## src/rtl/seg7_scan_decoder.sv

```systemverilog
// Receive-side decoder for a multiplexed 7-segment scan: debounces each digit slot and rebuilds the 32-bit word.
// Optional dp capture per digit is enabled by defining SEG7_DECODE_DP_EN.
module seg7_scan_decoder #(
    parameter int STABLE_CYCLES  = 4,
    parameter int TIMEOUT_CYCLES = 262144
) (
    input  logic        clk_i,
    input  logic        rst_n_i,
    input  logic [7:0]  seg_i,
    input  logic [7:0]  sel_i,
    output logic [31:0] word_o,
    output logic        valid_o,
    output logic [7:0]  dp_o,
    output logic        seg_err_o,
    output logic        timeout_o
);

    localparam int CW = $clog2(STABLE_CYCLES + 1);
    localparam int TW = $clog2(TIMEOUT_CYCLES);
`ifdef SEG7_DECODE_DP_EN
    localparam int SW = 8;
`else
    localparam int SW = 7;
`endif

    typedef enum logic [1:0] {
        ST_WAIT    = 2'd0,
        ST_STABLE  = 2'd1,
        ST_LATCHED = 2'd2
    } state_t;

    // Returns {legal, nibble} for an active-low segment pattern (dp excluded).
    function automatic logic [4:0] seg_decode(input logic [6:0] pat);
        case (pat)
            7'h40:   seg_decode = 5'h10;
            7'h79:   seg_decode = 5'h11;
            7'h24:   seg_decode = 5'h12;
            7'h30:   seg_decode = 5'h13;
            7'h19:   seg_decode = 5'h14;
            7'h12:   seg_decode = 5'h15;
            7'h02:   seg_decode = 5'h16;
            7'h78:   seg_decode = 5'h17;
            7'h00:   seg_decode = 5'h18;
            7'h10:   seg_decode = 5'h19;
            7'h08:   seg_decode = 5'h1A;
            7'h03:   seg_decode = 5'h1B;
            7'h46:   seg_decode = 5'h1C;
            7'h21:   seg_decode = 5'h1D;
            7'h06:   seg_decode = 5'h1E;
            7'h0E:   seg_decode = 5'h1F;
            default: seg_decode = 5'h00;
        endcase
    endfunction

    logic [SW-1:0]      seg_q;
    logic [7:0]         sel_q;
    logic [SW+7:0]      key_s, key_q;
    state_t             state_q, state_d;
    logic [CW-1:0]      cnt_q, cnt_d;
    logic [7:0]         mask_q, mask_d;
    logic [7:0][3:0]    slot_q, slot_d;
    logic [TW-1:0]      to_cnt_q;
    logic [31:0]        word_q;
    logic               valid_q, seg_err_q, timeout_q;
    logic [7:0]         nsel_s;
    logic               elig_s, same_s, acc_s, done_s;
    logic [2:0]         idx_s;
    logic [4:0]         dec_s;

`ifndef SEG7_DECODE_DP_EN
    logic unused_dp_s;
    assign unused_dp_s = seg_i[7];
`endif

    assign key_s = {seg_q, sel_q};

    // Sample qualification: one-hot select check, slot index and pattern decode.
    always_comb begin
        nsel_s = ~sel_q;
        elig_s = (nsel_s != 8'h00) && ((nsel_s & (nsel_s - 8'd1)) == 8'h00);
        same_s = (key_s == key_q);
        idx_s  = 3'd0;
        for (int i = 0; i < 8; i++) begin
            if (nsel_s[i]) begin
                idx_s = 3'(i);
            end else begin
                idx_s = idx_s;
            end
        end
        dec_s = seg_decode(seg_q[6:0]);
    end

    // Debounce FSM next-state: counts consecutive identical eligible samples.
    always_comb begin
        state_d = state_q;
        cnt_d   = cnt_q;
        acc_s   = 1'b0;
        case (state_q)
            ST_WAIT: begin
                if (elig_s) begin
                    state_d = ST_STABLE;
                    cnt_d   = CW'(1);
                end else begin
                    cnt_d   = CW'(0);
                end
            end
            ST_STABLE: begin
                if (same_s) begin
                    cnt_d = cnt_q + CW'(1);
                end else if (elig_s) begin
                    cnt_d = CW'(1);
                end else begin
                    state_d = ST_WAIT;
                    cnt_d   = CW'(0);
                end
            end
            ST_LATCHED: begin
                if (same_s) begin
                    state_d = ST_LATCHED;
                end else if (elig_s) begin
                    state_d = ST_STABLE;
                    cnt_d   = CW'(1);
                end else begin
                    state_d = ST_WAIT;
                    cnt_d   = CW'(0);
                end
            end
            default: begin
                state_d = ST_WAIT;
                cnt_d   = CW'(0);
            end
        endcase
        if ((state_d == ST_STABLE) && (cnt_d == CW'(STABLE_CYCLES))) begin
            acc_s   = 1'b1;
            state_d = ST_LATCHED;
        end else begin
            acc_s   = 1'b0;
        end
    end

    // Slot/mask update for a legal accept; completion is the accept that fills the mask.
    always_comb begin
        slot_d = slot_q;
        mask_d = mask_q;
        if (acc_s && dec_s[4]) begin
            slot_d[idx_s] = dec_s[3:0];
            mask_d        = mask_q | (8'd1 << idx_s);
        end else begin
            mask_d = mask_q;
        end
        done_s = acc_s && dec_s[4] && (mask_d == 8'hFF);
    end

    // Input sample register and debounce state.
    always_ff @(posedge clk_i) begin
        if (!rst_n_i) begin
            seg_q   <= {SW{1'b1}};
            sel_q   <= 8'hFF;
            key_q   <= {(SW + 8){1'b1}};
            state_q <= ST_WAIT;
            cnt_q   <= CW'(0);
        end else begin
            seg_q   <= seg_i[SW-1:0];
            sel_q   <= sel_i;
            key_q   <= key_s;
            state_q <= state_d;
            cnt_q   <= cnt_d;
        end
    end

    // Frame assembly, partial-frame timeout and registered pulses; an accept beats a timeout.
    always_ff @(posedge clk_i) begin
        if (!rst_n_i) begin
            mask_q    <= 8'h00;
            slot_q    <= 32'h0000_0000;
            to_cnt_q  <= TW'(0);
            word_q    <= 32'h0000_0000;
            valid_q   <= 1'b0;
            seg_err_q <= 1'b0;
            timeout_q <= 1'b0;
        end else begin
            slot_q    <= slot_d;
            valid_q   <= done_s;
            seg_err_q <= acc_s && !dec_s[4];
            timeout_q <= 1'b0;
            if (acc_s) begin
                to_cnt_q <= TW'(0);
                mask_q   <= (done_s || !dec_s[4]) ? 8'h00 : mask_d;
            end else if (mask_q != 8'h00) begin
                if (to_cnt_q == TW'(TIMEOUT_CYCLES - 1)) begin
                    mask_q    <= 8'h00;
                    timeout_q <= 1'b1;
                    to_cnt_q  <= TW'(0);
                end else begin
                    to_cnt_q  <= to_cnt_q + TW'(1);
                end
            end else begin
                to_cnt_q <= TW'(0);
            end
            if (done_s) begin
                word_q <= slot_d;
            end else begin
                word_q <= word_q;
            end
        end
    end

`ifdef SEG7_DECODE_DP_EN
    logic [7:0] dp_slot_q, dp_slot_d, dp_q;

    // dp of the accepted digit, stored lit-high.
    always_comb begin
        dp_slot_d = dp_slot_q;
        if (acc_s && dec_s[4]) begin
            dp_slot_d[idx_s] = ~seg_q[7];
        end else begin
            dp_slot_d = dp_slot_q;
        end
    end

    // dp storage; the visible dp_o changes only with a completed frame.
    always_ff @(posedge clk_i) begin
        if (!rst_n_i) begin
            dp_slot_q <= 8'h00;
            dp_q      <= 8'h00;
        end else begin
            dp_slot_q <= dp_slot_d;
            dp_q      <= done_s ? dp_slot_d : dp_q;
        end
    end

    assign dp_o = dp_q;
`else
    assign dp_o = 8'h00;
`endif

    assign word_o    = word_q;
    assign valid_o   = valid_q;
    assign seg_err_o = seg_err_q;
    assign timeout_o = timeout_q;

endmodule

```

## config.mk

```make
export PLATFORM = ihp-sg13g2
export DESIGN_NAME = seg7_scan_decoder
export DESIGN_NICKNAME = d
export VERILOG_FILES = /design/src/rtl/seg7_scan_decoder.sv
export SDC_FILE = /design/constraint.sdc
export NUM_CORES = 1
export LEC_CHECK = 0
export ABC_AREA = 1
export BUFFER_PORTS_ARGS = -buffer_cell sg13g2_buf_2
export CAP_MARGIN = 20
export CORE_MARGIN = 24
export CORE_UTILIZATION = 54
export CTS_CLUSTER_DIAMETER = 80
export DETAILED_ROUTE_END_ITERATION = 16
export PLACE_DENSITY_LB_ADDON = 0.2
export RECOVER_POWER = 50
export SLEW_MARGIN = 20
export SYNTH_ARGS = -nofsm -noshare
export SYNTH_HDL_FRONTEND = slang
export SYNTH_SLANG_ARGS = --single-unit
```

## constraint.sdc

```tcl
create_clock -name clk_i -period 2 [get_ports clk_i]
set_clock_uncertainty 0.15 [all_clocks]
set_input_delay 0.2 -clock clk_i [delete_from_list [all_inputs] [get_ports clk_i]]
set_output_delay 0.2 -clock clk_i [all_outputs]
set_load 0.005 [all_outputs]
```

==> summary by stage, run 1 <==
Run status
The flow ran to the end, but the final reports show violations. The final reports fail on fanout limit, setup timing.

Floorplan
For this configuration, the core starts out at a cell density of 0.561. The total area inside the core boundary comes to 0.0214 mm². For this design the top-level I/O count stands at 61. For this floorplan the total number of well-tap instances is 0. The horizontal extent of the die is 197 µm. The count of standard-cell rows is 38. The y dimension of the die is 197 µm.

The floorplan step defined a die boundary enclosing 0.0388 mm².

STA
The number of endpoints failing setup at the final stage is 70. The worst setup slack after layout is -0.367 ns. The number of slew-limit violations in the final report is 0.

Counting I/O delays and the setup requirement, the final critical path takes 2.37 ns. The total count of hold-check failures in the final report is 0. Of the available clock period, the critical path in the final layout requires 1.18. The worst max-slew margin expressed relative to the limit is 0.893. Setup repair after global routing could not meet its margin everywhere. The actual slew at the worst max-slew pin is 0.268 ns. The max-fanout violation count is 1.

Derived from the worst setup path, the maximum achievable clock frequency is 423 MHz.

Pwr
The share of total power dissipated in the clock network is 0.471. The standby leakage power is 433 nW. The worst-case IR drop observed on VDD is 5.46 mV. The cell-internal power is 5.92 mW.

The overall power of the completed layout is 7.04 mW. In this run the power density over the cells is 423 mW/mm². The analysis attributes to net switching a power of 1.12 mW. The share of total power dissipated in sequential elements is 0.493. Of the total power, the share spent switching nets is 0.159. The logic gate share of total power is 0.037.

Setup path
The startpoint class of the critical path is a flop. Data on the critical path is required at its endpoint by 2.09 ns. The data arrival time at the worst-slack endpoint is 2.45 ns. The type of destination of the critical path is a flop.

The startpoint-to-endpoint class of the critical path is flop to flop. The critical-path maximum fanout is 6.

Place
The number of buffer cells added on primary ports is 51. The congestion estimate from routability-driven global placement came to 0.513. The placed wire-length estimate is 15600 µm. Once placement finished, the instance area stood at 0.0140 mm².

Clock network
The register clock-pin slew on the reported worst setup and hold paths is 0.02 ns. The latest clock arrival within the worst-skew pair is 0.37 ns. The H-tree was split into 5 levels.

The number of CTS-inserted buffers is 49. The clock net sink count is 128. The number of buffers on the longest clock path is 3. TritonCTS built the clock tree. The cell sitting at the root of the clock tree is a sg13g2_buf_8.

Detailed routing
In the routed layout, each cell is associated on average with a via count of 5.15. The total routed wirelength is 23300 µm. The number of nets with antenna violations after detailed routing is 0.

The detailed router finished its first iteration with 365 violations. After detailed routing, the number of remaining DRC violations is 0. Dividing the detail-routed wire length by the instance count gives 20.9 µm. The total iterations of the first detailed-routing run is 5. The routed layout has 5749 vias.

Yosys
The synthesized netlist contains 32 unique library cells. The number of flip-flops and latches in the synthesized netlist is 128. Of the synthesized area, sequential elements account for 0.523. For this run, the number of Yosys warnings is 1. The post-synth design cell area is 0.0120 mm². After synthesis, the mean cell area works out to 16.8 µm².

The post-synthesis cell count is 714.

Layout
The fraction of layout cells with a size suffix above 1 is 0.322. In the final design database the tool counted 1137 nets. The number of antenna diodes is 0. The area overhead of the layout relative to synthesis is 38.9%. The area of all placed cells without fillers is 0.0166 mm².

GRT
Global routing finished with a remaining overflow of 0. The global-route wire length before repair is 36600 µm. In the global route stage, overall resource usage came out at 0.0805.

Entering global routing, the biggest net connects 17 pins. The initial antenna violation count came to 0. The number of global-route vias before repair is 5823.

Min path
The type of the tightest min-delay check is flop to flop.

Flow run
The max-capacitance violation count is 0.
-- power by group through the flow --
stage               combinational (mW)  sequential [mW]  clock (mW)
floorplan                        0.142             3.49           0
global placement                 0.193             3.49           0
detailed placement               0.198             3.49           0
CTS                              0.226             3.47        3.34
global route                     0.287             3.47        3.48
finish                           0.258             3.47        3.31
-- sequential cells by signal (all words and copies together), names as in the netlist --
register and flops:
valid_o 1, state_q 2, sel_q 8, timeout_o 1, cnt_q 3, key_q 15
seg_q 7, slot_q 32, to_cnt_q 18, seg_err_o 1, mask_q 8, word_o 32
-- worst paths after layout --
check / start / end / slack [ns] / cells after the start
hold / removal: word_o[5] / word_o[5] / 0.15 / 2
setup reg to reg: sel_q[3] / word_o[19] / -0.37 / 22
setup / recovery: sel_q[3] / word_o[19] / -0.37 / 22
hold reg to reg: word_o[5] / word_o[5] / 0.15 / 2
-- routing by layer --
metal   wire length (µm)  vias up  GRT usage
Metal1                 -     3048          -
Metal2             13500     2543      0.222
Metal3              8880      156      0.109
Metal4               923        2    0.00386
Metal5                 6        -          0
-- worst max-delay path, cell delays in order, from the launching register on --
cell             delay [ns]
sg13g2_dfrbpq_2        0.20
sg13g2_buf_1           0.08
sg13g2_nand2_2         0.09
sg13g2_nor2_2          0.09
sg13g2_nand2_1         0.07
sg13g2_nand2_2         0.05
sg13g2_nand2_2         0.06
sg13g2_nor2b_2         0.08
sg13g2_nand3_1         0.10
sg13g2_nand3_1         0.09
sg13g2_buf_2           0.09
sg13g2_nand3_1         0.10
sg13g2_nor2_2          0.06
sg13g2_nand3_1         0.15
sg13g2_nand2b_1        0.14
sg13g2_nand2_2         0.08
sg13g2_nor2_2          0.07
sg13g2_nand2_2         0.12
sg13g2_buf_8           0.13
sg13g2_buf_16          0.08
sg13g2_nor2_2          0.05
sg13g2_a21oi_2         0.04
sg13g2_nor2_2          0.07
-- per-stage QoR --
stage / hold slack [ns] / std cells / setup slack [ns] / TNS (ns) / utilization
finish: 0.151 / 1117 / -0.367 / -15.94 / 0.779
global route: 0.169 / 1117 / -0.508 / -28.64 / 0.779
CTS: 0.138 / 1094 / -0.276 / -10.84 / 0.759
detailed placement: 0.131 / 1003 / -0.327 / -14.08 / 0.653
global placement: 0.126 / 1003 / -0.194 / -7.20 / 0.653
floorplan: 0.113 / 848 / -0.0229 / -0.650 / -
-- cell type report --
class,instances,area [µm²]
fill,867,4730
timing repair buffer,264,2600
tie,136,987
inverter,62,379
sequential,128,6290
multi-input combinational,478,4890
clock buffer,49,1500
-- logic make-up (layout without fill, tap and decap cells) --
family                 Yosys count  in the layout  synth area share
AND/OR/NAND/NOR                383            383             0.292
flip-flops                     128            128             0.523
buffers and inverters          106            375            0.0939
AO/OA/AOI/OAI                   86             86            0.0792
XOR/XNOR                         9              9            0.0109
other                            2            136           0.00121
-- cell usage in the layout (no fill, tap or decap), types with 30 or more instances in the layout --
cell / Yosys / final
sg13g2_a21oi_1: 46 / 30
sg13g2_a21oi_2: 31 / 47
sg13g2_buf_1: 20 / 176
sg13g2_nand2_2: 24 / 41
sg13g2_buf_2: 2 / 50
sg13g2_buf_8: 9 / 44
sg13g2_nand2_1: 56 / 39
sg13g2_inv_1: 53 / 51
sg13g2_dfrbpq_1: 128 / 117
sg13g2_nor2_2: 70 / 98
sg13g2_nor2_1: 120 / 92
sg13g2_tiehi: 1 / 128
-- synth_stat cells --
cell	number	area share
sg13g2_o21ai_1	9	0.0068
sg13g2_inv_8	2	0.0030
sg13g2_buf_16	6	0.023
sg13g2_nor3_2	10	0.014
sg13g2_inv_1	53	0.024
sg13g2_buf_1	20	0.012
sg13g2_and2_1	2	0.0015
sg13g2_a21oi_1	46	0.035
sg13g2_nand2_1	56	0.034
sg13g2_buf_4	7	0.0085
sg13g2_tiehi	1	0.00061
sg13g2_or2_1	1	0.00076
sg13g2_nor2b_2	9	0.0095
sg13g2_a21oi_2	31	0.038
sg13g2_buf_8	9	0.018
sg13g2_nand3_1	29	0.022
sg13g2_nor2_1	120	0.073
sg13g2_nand2_2	24	0.022
sg13g2_tielo	1	0.00061
sg13g2_nand2b_2	2	0.0024
sg13g2_nand2b_1	26	0.020
sg13g2_nor3_1	17	0.013
sg13g2_nand3b_1	1	0.0011
sg13g2_dfrbpq_1	128	0.52
sg13g2_xnor2_1	2	0.0024
sg13g2_nor4_1	5	0.0045
sg13g2_xor2_1	7	0.0085
sg13g2_buf_2	2	0.0015
sg13g2_inv_2	7	0.0042
sg13g2_nor2_2	70	0.064
sg13g2_nand4_1	9	0.0082
sg13g2_nor4_2	2	0.0036
-- repair_timing --
action                                 CTS  global route
hold buffers                            16             0
endpoints found under the hold margin   21             0
pin swaps                               16            25
gates resized for setup                 55            66
setup buffers                           28            26
setup endpoints to repair               75            91
Note: power is estimated with default switching activity, not from simulation.
==> run 2: changes to the inputs <==
- MAX_ROUTING_LAYER: unset -> Metal4
==> summary by stage, run 2 (synthesis gave the netlist of run 1 again) <==
Run status
The run finished, with violations left. The final reports fail on fanout limit, setup timing.

Pwr
The worst vdd rail ir drop is 5.44 mV (-0.24%). The overall power of the completed layout was 7.04 mW (about the same). The power per cell area is 423 mW/mm² (about the same). The standby leakage power is 433 nW (about the same).

Floorplan
The die area is 0.0388 mm² (unchanged). The horizontal extent of the die is 197 µm (unchanged). The count of standard-cell rows is 38 (unchanged).

The I/O pin count is 61 (unchanged). The number of well taps came to 0 (unchanged). The y dimension of the die is 197 µm (unchanged).

The area of the placeable core was 0.0214 mm² (unchanged). The starting density of the core came to 0.561 (unchanged).

Layout
Leaving out fill and tap cells, the most frequent cell in the layout is sg13g2_buf_1. The number of non-filler instances in the completed layout is 1117 (unchanged). The fraction of layout cells with a size suffix above 1 is 0.323 (+0.000895). The number of antenna diodes is 0 (unchanged). The area overhead of the layout relative to synthesis is 38.9% (unchanged).

The end-of-flow core utilization is 0.779 (unchanged). The library cells used most frequently in the layout, excluding fill and tap cells, are sg13g2_buf_1, sg13g2_tiehi, sg13g2_dfrbpq_1. The layout filler cell count is 867 (unchanged). The final layout net count is 1137 (unchanged).

Clock network
The CTS tree is done. The clock root buffer is sg13g2_buf_8. The register clock-pin slew on the reported worst setup and hold paths was 0.02 ns (about the same). The clock net sink count was 128 (unchanged). The latest clock arrival within the worst-skew pair is 0.37 ns (about the same).

The number of buffers on the longest clock path is 3 (unchanged). The number of CTS-inserted buffers was 49 (unchanged). The number of H-tree levels is 5 (unchanged).

Detailed routing
The total routed wirelength is 23300 µm (about the same). The post-detailed-route via-to-cell ratio came to 5.12 (-0.61%). The total vias in the final route came to 5714 (-0.61%). The routed length per placed instance came to 20.9 µm (about the same). The DRC marker count from the first detailed-route iteration is 358 (-1.9%).

The DRC violation count after routing came to 0 (unchanged). The total iterations of the first detailed-routing run came to 5 (unchanged). The number of nets with antenna violations after detailed routing is 0 (unchanged).

GRT
The global-route wire length before repair is 36800 µm (+0.49%). The initial antenna violation count is 0 (unchanged). The Metal2 capacity usage during global routing is 0.223 (about the same). The pin count of the biggest net entering global routing is 17 (unchanged). The global routing stage identified its most utilized layer as Metal2.

The number of global-route vias before repair is 5831 (+0.14%). The remaining global-route overflow came to 0 (unchanged). The global-route Metal3 utilization came to 0.109 (unchanged).

The total global routing track utilization is 0.112 (+0.0310). The global routing usage on Metal4 is 0.00375 (-0.000114).

Setup path
The critical-path maximum fanout is 6 (unchanged). The required time of the critical path is 2.09 ns (about the same). The startpoint-to-endpoint class of the critical path is flop to flop. STA classifies the critical path startpoint as a flop. The data arrival time at the worst-slack endpoint is 2.45 ns (about the same). The type of destination of the critical path is a flop.

STA
The post-route clock period utilization is 1.18 (about the same). The max-fanout violation count is 1 (unchanged). The number of slew-limit violations in the final report was 0 (unchanged).

The final sum of negative setup slack is -16.22 ns (-0.286 ns). The total count of hold-check failures in the final report is 0 (unchanged). Setup repair after global routing could not meet its margin everywhere.

The worst max-slew margin expressed relative to the limit is 0.894 (about the same). The worst-case hold slack is 0.150 ns (-0.000317 ns). The maximum achievable frequency was 423 MHz (about the same). The actual slew at the worst max-slew pin was 0.266 ns (-0.00180 ns). The final period demand of the worst path was 2.37 ns (-0.00159 ns).

The worst setup slack after layout is -0.365 ns (+0.00159 ns). The number of endpoints failing setup at the final stage was 71 (+1.4%).

Place
The cell count after placement is 1003 (unchanged). The number of buffer cells added on primary ports is 51 (unchanged). The global placer's final weighted congestion came to 0.637 (+24%).

The placed wire-length estimate came to 15600 µm (unchanged).

Flow run
The max-capacitance violation count is 0 (unchanged).

Min path
The type of the tightest min-delay check is flop to flop.
-- run 2: cell types whose count changed in the layout (fill, tap and decap cells not counted) --
cell / previous run / this run
sg13g2_dfrbpq_1: 117 / 116
sg13g2_buf_1: 176 / 175
sg13g2_buf_2: 50 / 51
sg13g2_nor2_1: 92 / 93
sg13g2_nor2_2: 98 / 97
sg13g2_dfrbpq_2: 11 / 12
-- run 2: final timing paths --
path,depth (start not counted),slack (ns),startpoint,end
hold / removal,2,0.15,word_o[5],word_o[5]
hold reg to reg,2,0.15,word_o[5],word_o[5]
setup / recovery,22,-0.37,sel_q[3],word_o[19]
setup reg to reg,22,-0.37,sel_q[3],word_o[19]
-- run 2: per-layer routing --
layer   vias to the layer above  share of wire  wire (µm)
Metal1                     3043              -          -
Metal3                      163           0.38       8870
Metal4                        0          0.046       1070
Metal5                        -              0          0
Metal2                     2508           0.57      13400
-- run 2: final cells by class --
cell class                 instances  area, µm²  share of cell area
sequential                       128       6290               0.378
tie                              136        987              0.0593
inverter                          62        379              0.0228
multi-input combinational        478       4880               0.293
clock buffer                      49       1500              0.0904
timing repair buffer             264       2600               0.156
-- run 2: power by group --
group          total [mW]  switching [mW]  internal [mW]
Combinational       0.258           0.155          0.103
Clock                3.31           0.944           2.37
Sequential           3.47          0.0161           3.45
Total                7.04            1.11           5.92
-- run 2: repair_timing --
item	CTS	global route
hold buffers	16	0
setup endpoints to repair	75	91
pin swaps	16	25
setup buffers	28	26
gates resized for setup	55	67
hold endpoints to repair	21	0
-- run 2: metrics by stage --
stage / area, µm² / setup slack [ns]
floorplan: 13000 / -0.0229
global placement: 14000 / -0.194
detailed placement: 14000 / -0.327
CTS: 16200 / -0.276
global route: 16600 / -0.507
finish: 16600 / -0.365
-- run 2: critical path, cell delays in order (launching register included) --
cell and delay, ns:
sg13g2_dfrbpq_2 0.20, sg13g2_buf_1 0.08, sg13g2_nand2_2 0.09, sg13g2_nor2_2 0.09, sg13g2_nand2_1 0.07, sg13g2_nand2_2 0.05, sg13g2_nand2_2 0.06, sg13g2_nor2b_2 0.08
sg13g2_nand3_1 0.10, sg13g2_nand3_1 0.09, sg13g2_buf_2 0.09, sg13g2_nand3_1 0.11, sg13g2_nor2_2 0.07, sg13g2_nand3_1 0.15, sg13g2_nand2b_1 0.14, sg13g2_nand2_2 0.08
sg13g2_nor2_2 0.07, sg13g2_nand2_2 0.12, sg13g2_buf_8 0.13, sg13g2_buf_16 0.08, sg13g2_nor2_2 0.05, sg13g2_a21oi_2 0.04, sg13g2_nor2_2 0.07
==> run 3: changes to the inputs <==
- ABC_AREA: 1 -> unset
- CORE_UTILIZATION: 54 -> 53
==> summary by stage, run 3 <==
Setup path
The data arrival time at the worst-slack endpoint is 2.00 ns (-0.45 ns). The startpoint class of the critical path is a flop. For this design, the slowest cell found on the critical path is sg13g2_dfrbpq_1.

The kind of cell with the highest combined delay along the critical path is simple AND/OR/NAND/NOR gates. Walking the worst path, the cells encountered are buf_8 -> buf_1 -> nor3_2 -> and4_1 -> a21o_1 -> or4_1 -> buf_1 -> nand4_1 -> buf_1 -> mux2_1 -> a21o_1. The critical-path maximum fanout came to 7 (+1). The startpoint-to-endpoint class of the critical path is flop to flop.

Counting stages on the worst path, the most repeated cell is sg13g2_buf_1. The number of buffers and inverters on the critical path is 4 (unchanged). The required time of the critical path is 2.09 ns (about the same).

The worst setup path is captured at a flop. The logic depth of the worst setup path including buffers was 11 (-50%). The peak per-stage delay on the critical path was 0.19 ns (about the same). The number of cells on the worst reg-to-reg path is 11 (-50%).

GRT
The pin count of the biggest net entering global routing is 17 (unchanged). The global-route wire length before repair is 31200 µm (-15%). The remaining global-route overflow is 0 (unchanged). The total global routing track utilization is 0.0992 (-0.0123). The initial antenna violation count came to 0 (unchanged). The number of global-route vias before repair came to 4894 (-16%).

Layout
Leaving out fill and tap cells, the most frequent cells in the layout are sg13g2_tiehi, sg13g2_dfrbpq_1, sg13g2_buf_1. The end-of-flow core utilization came to 0.693 (-0.0854). The fraction of layout cells with a size suffix above 1 is 0.122 (-0.201).

The number of antenna diodes came to 0 (unchanged). Leaving out fill and tap cells, the most frequent cell in the layout is sg13g2_tiehi. The number of non-filler instances in the completed layout is 866 (-22%). The area overhead of the layout relative to synthesis is 28.1%. The final layout net count is 886 (-22%).

STA
The final period demand of the worst path is 1.91 ns (-0.457 ns). The number of slew-limit violations in the final report is 0 (unchanged). The total count of hold-check failures in the final report is 0 (unchanged). The actual slew at the worst max-slew pin is 0.332 ns (+0.0658 ns). The maximum achievable frequency was 524 MHz (+24%).

The worst setup slack after layout came to 0.0923 ns (+0.457 ns). The max-fanout violation count is 1 (unchanged). The post-route clock period utilization is 0.954 (-0.229). The worst max-slew margin expressed relative to the limit is 0.868 (-0.0263). The number of endpoints failing setup at the final stage is 0 (-100%).

Yosys
The distinct cell type count of the synthesized netlist is 38 (+19%). By count the netlist is led by sg13g2_dfrbpq_1, sg13g2_nor2_1, sg13g2_mux2_1, sg13g2_inv_1, sg13g2_buf_1. After synthesis, the cell types taking the most area are sg13g2_dfrbpq_1, sg13g2_mux2_1, sg13g2_xnor2_1. The post-synthesis cell count is 608 (-15%).

The post-synth design cell area is 0.0113 mm² (-5.3%). The register area share after synthesis came to 0.553 (+0.0295). The share of the synthesized area in the top cell type is 0.553 (+0.0295).

Among all flip-flop cells after synthesis, the most frequent one is sg13g2_dfrbpq_1. The post-synthesis area per instance is 18.7 µm² (+11%). The number of flip-flops and latches in the synthesized netlist is 128 (unchanged). The dominant cell type by area after synthesis is sg13g2_dfrbpq_1. In the post-synthesis netlist, the cell with the most instances is sg13g2_dfrbpq_1.

The total number of yosys warnings came to 1 (unchanged).

Detailed routing
The DRC violation count after routing is 0 (unchanged). The total iterations of the first detailed-routing run was 4 (-1). The total routed wirelength is 19500 µm (-16%). The DRC marker count from the first detailed-route iteration is 270 (-25%). The number of nets with antenna violations after detailed routing came to 0 (unchanged). The post-detailed-route via-to-cell ratio was 5.33 (+4.1%). The routed length per placed instance was 22.5 µm (+7.9%). The total vias in the final route is 4613 (-19%).

Floorplan
The count of standard-cell rows was 38 (unchanged). The y dimension of the die is 194 µm (-1.4%). The horizontal extent of the die is 194 µm (-1.4%). The area of the placeable core is 0.0210 mm² (-1.9%). The I/O pin count was 61 (unchanged).

The die area came to 0.0378 mm² (-2.7%). The number of well taps came to 0 (unchanged). The starting density of the core is 0.541 (-0.0195).

Clock network
The tree is rooted in a sg13g2_buf_8. The number of H-tree levels was 5 (unchanged). The latest clock arrival within the worst-skew pair came to 0.36 ns (about the same). The number of CTS-inserted buffers was 49 (unchanged). The number of buffers on the longest clock path is 3 (unchanged). TritonCTS built the clock tree.

The clock net sink count was 128 (unchanged). The register clock-pin slew on the reported worst setup and hold paths is 0.02 ns (about the same).

Pwr
The standby leakage power is 504 nW (+16%). The power per cell area came to 479 mW/mm² (+13%). The worst vdd rail ir drop came to 9.80 mV (+80%). The overall power of the completed layout came to 6.96 mW (-1.2%).

Flow run
The max-capacitance violation count was 0 (unchanged).

Min path
The worst hold path cell count came to 2 (unchanged). In this run the worst hold path is classified as flop to flop.

Place
The pre-CTS setup slack is -0.0216 ns (+0.305 ns). The cell count after placement is 787 (-22%). The number of buffer cells added on primary ports came to 51 (unchanged).

The global placer's final weighted congestion came to 0.590 (-7.3%). The placed wire-length estimate came to 14500 µm (-7.6%).

Run status
The checks that failed: fanout limit. The flow ran to the end, but the final reports show violations.
-- run 3: cell count changes after synthesis, moves of 18 or more --
| cell | before | now |
|---|---|---|
| sg13g2_nor2_1 | 120 | 46 |
| sg13g2_nor2_2 | 70 | 2 |
| sg13g2_a21oi_1 | 46 | 8 |
| sg13g2_mux2_1 | 0 | 33 |
| sg13g2_nand2_1 | 56 | 25 |
| sg13g2_a21o_1 | 0 | 26 |
| sg13g2_and2_1 | 2 | 28 |
| sg13g2_a21oi_2 | 31 | 6 |
| sg13g2_and3_1 | 0 | 23 |
| sg13g2_nand2_2 | 24 | 1 |
| sg13g2_inv_1 | 53 | 31 |
| sg13g2_xnor2_1 | 2 | 24 |
| sg13g2_buf_2 | 2 | 20 |
-- run 3: logic make-up after synthesis --
kind of cell	share of synthesized area
and+or+nand+nor	0.207
muxes	0.0528
DFF	0.553
xor gates and xnor gates	0.0473
other	0.00128
buffers and inverters	0.0664
AOI/OAI and AO/OA	0.0727
-- run 3: worst paths after layout --
check | start | to | slack, ns
worst min register to register | word_o[3] | word_o[3] | 0.13
worst min-delay path | word_o[3] | word_o[3] | 0.13
worst max-delay path | seg_q[2] | word_o[12] | 0.09
worst max register to register | seg_q[2] | word_o[12] | 0.09
-- run 3: worst register-to-register path, delay by kind of cell, from the launching register on --
family	cells	stage delay [ns]
buffers and inverters	4	0.45
muxes	1	0.18
DFF	1	0.19
and+or+nand+nor	4	0.58
AOI/OAI and AO/OA	2	0.23
-- run 3: final cells by class --
cell class,instances,area [µm²]
fill,956,6430
inverter,32,180
multi-input combinational,387,4340
timing repair buffer,134,1250
tie,136,987
clock buffer,49,1500
sequential,128,6280
-- run 3: report_power, final --
part | switching, mW | total (mW) | internal [mW]
combinational | 0.116 | 0.200 | 0.0844
clock | 0.922 | 3.29 | 2.36
sequential | 0.0189 | 3.47 | 3.45
-- run 3: per-stage QoR --
stage | area [µm²] | hold WS, ns | TNS, ns
after floorplan | 12300 | 0.125 | 0
after global placement | 12700 | 0.126 | 0
after detailed placement | 12700 | 0.130 | -0.0571
after CTS | 14400 | 0.137 | 0
after global routing | 14500 | 0.153 | -0.455
final | 14500 | 0.131 | 0
-- run 3: routing by layer --
layer | GRT usage | wire (µm) | vias to the layer above
Metal1 | - | - | 2519
Metal2 | 0.194 | 11300 | 1994
Metal3 | 0.101 | 7450 | 100
Metal4 | 0.00228 | 763 | 0
Metal5 | - | 0 | -
-- run 3: repair_timing --
| item | in CTS | in global routing |
|---|---|---|
| pin swaps | 1 | 13 |
| endpoints found under the hold margin | 19 | 0 |
| gates resized for setup | 0 | 20 |
| endpoints found under the setup margin | 4 | 52 |
| hold buffers | 16 | 0 |
| setup buffers | 3 | 11 |
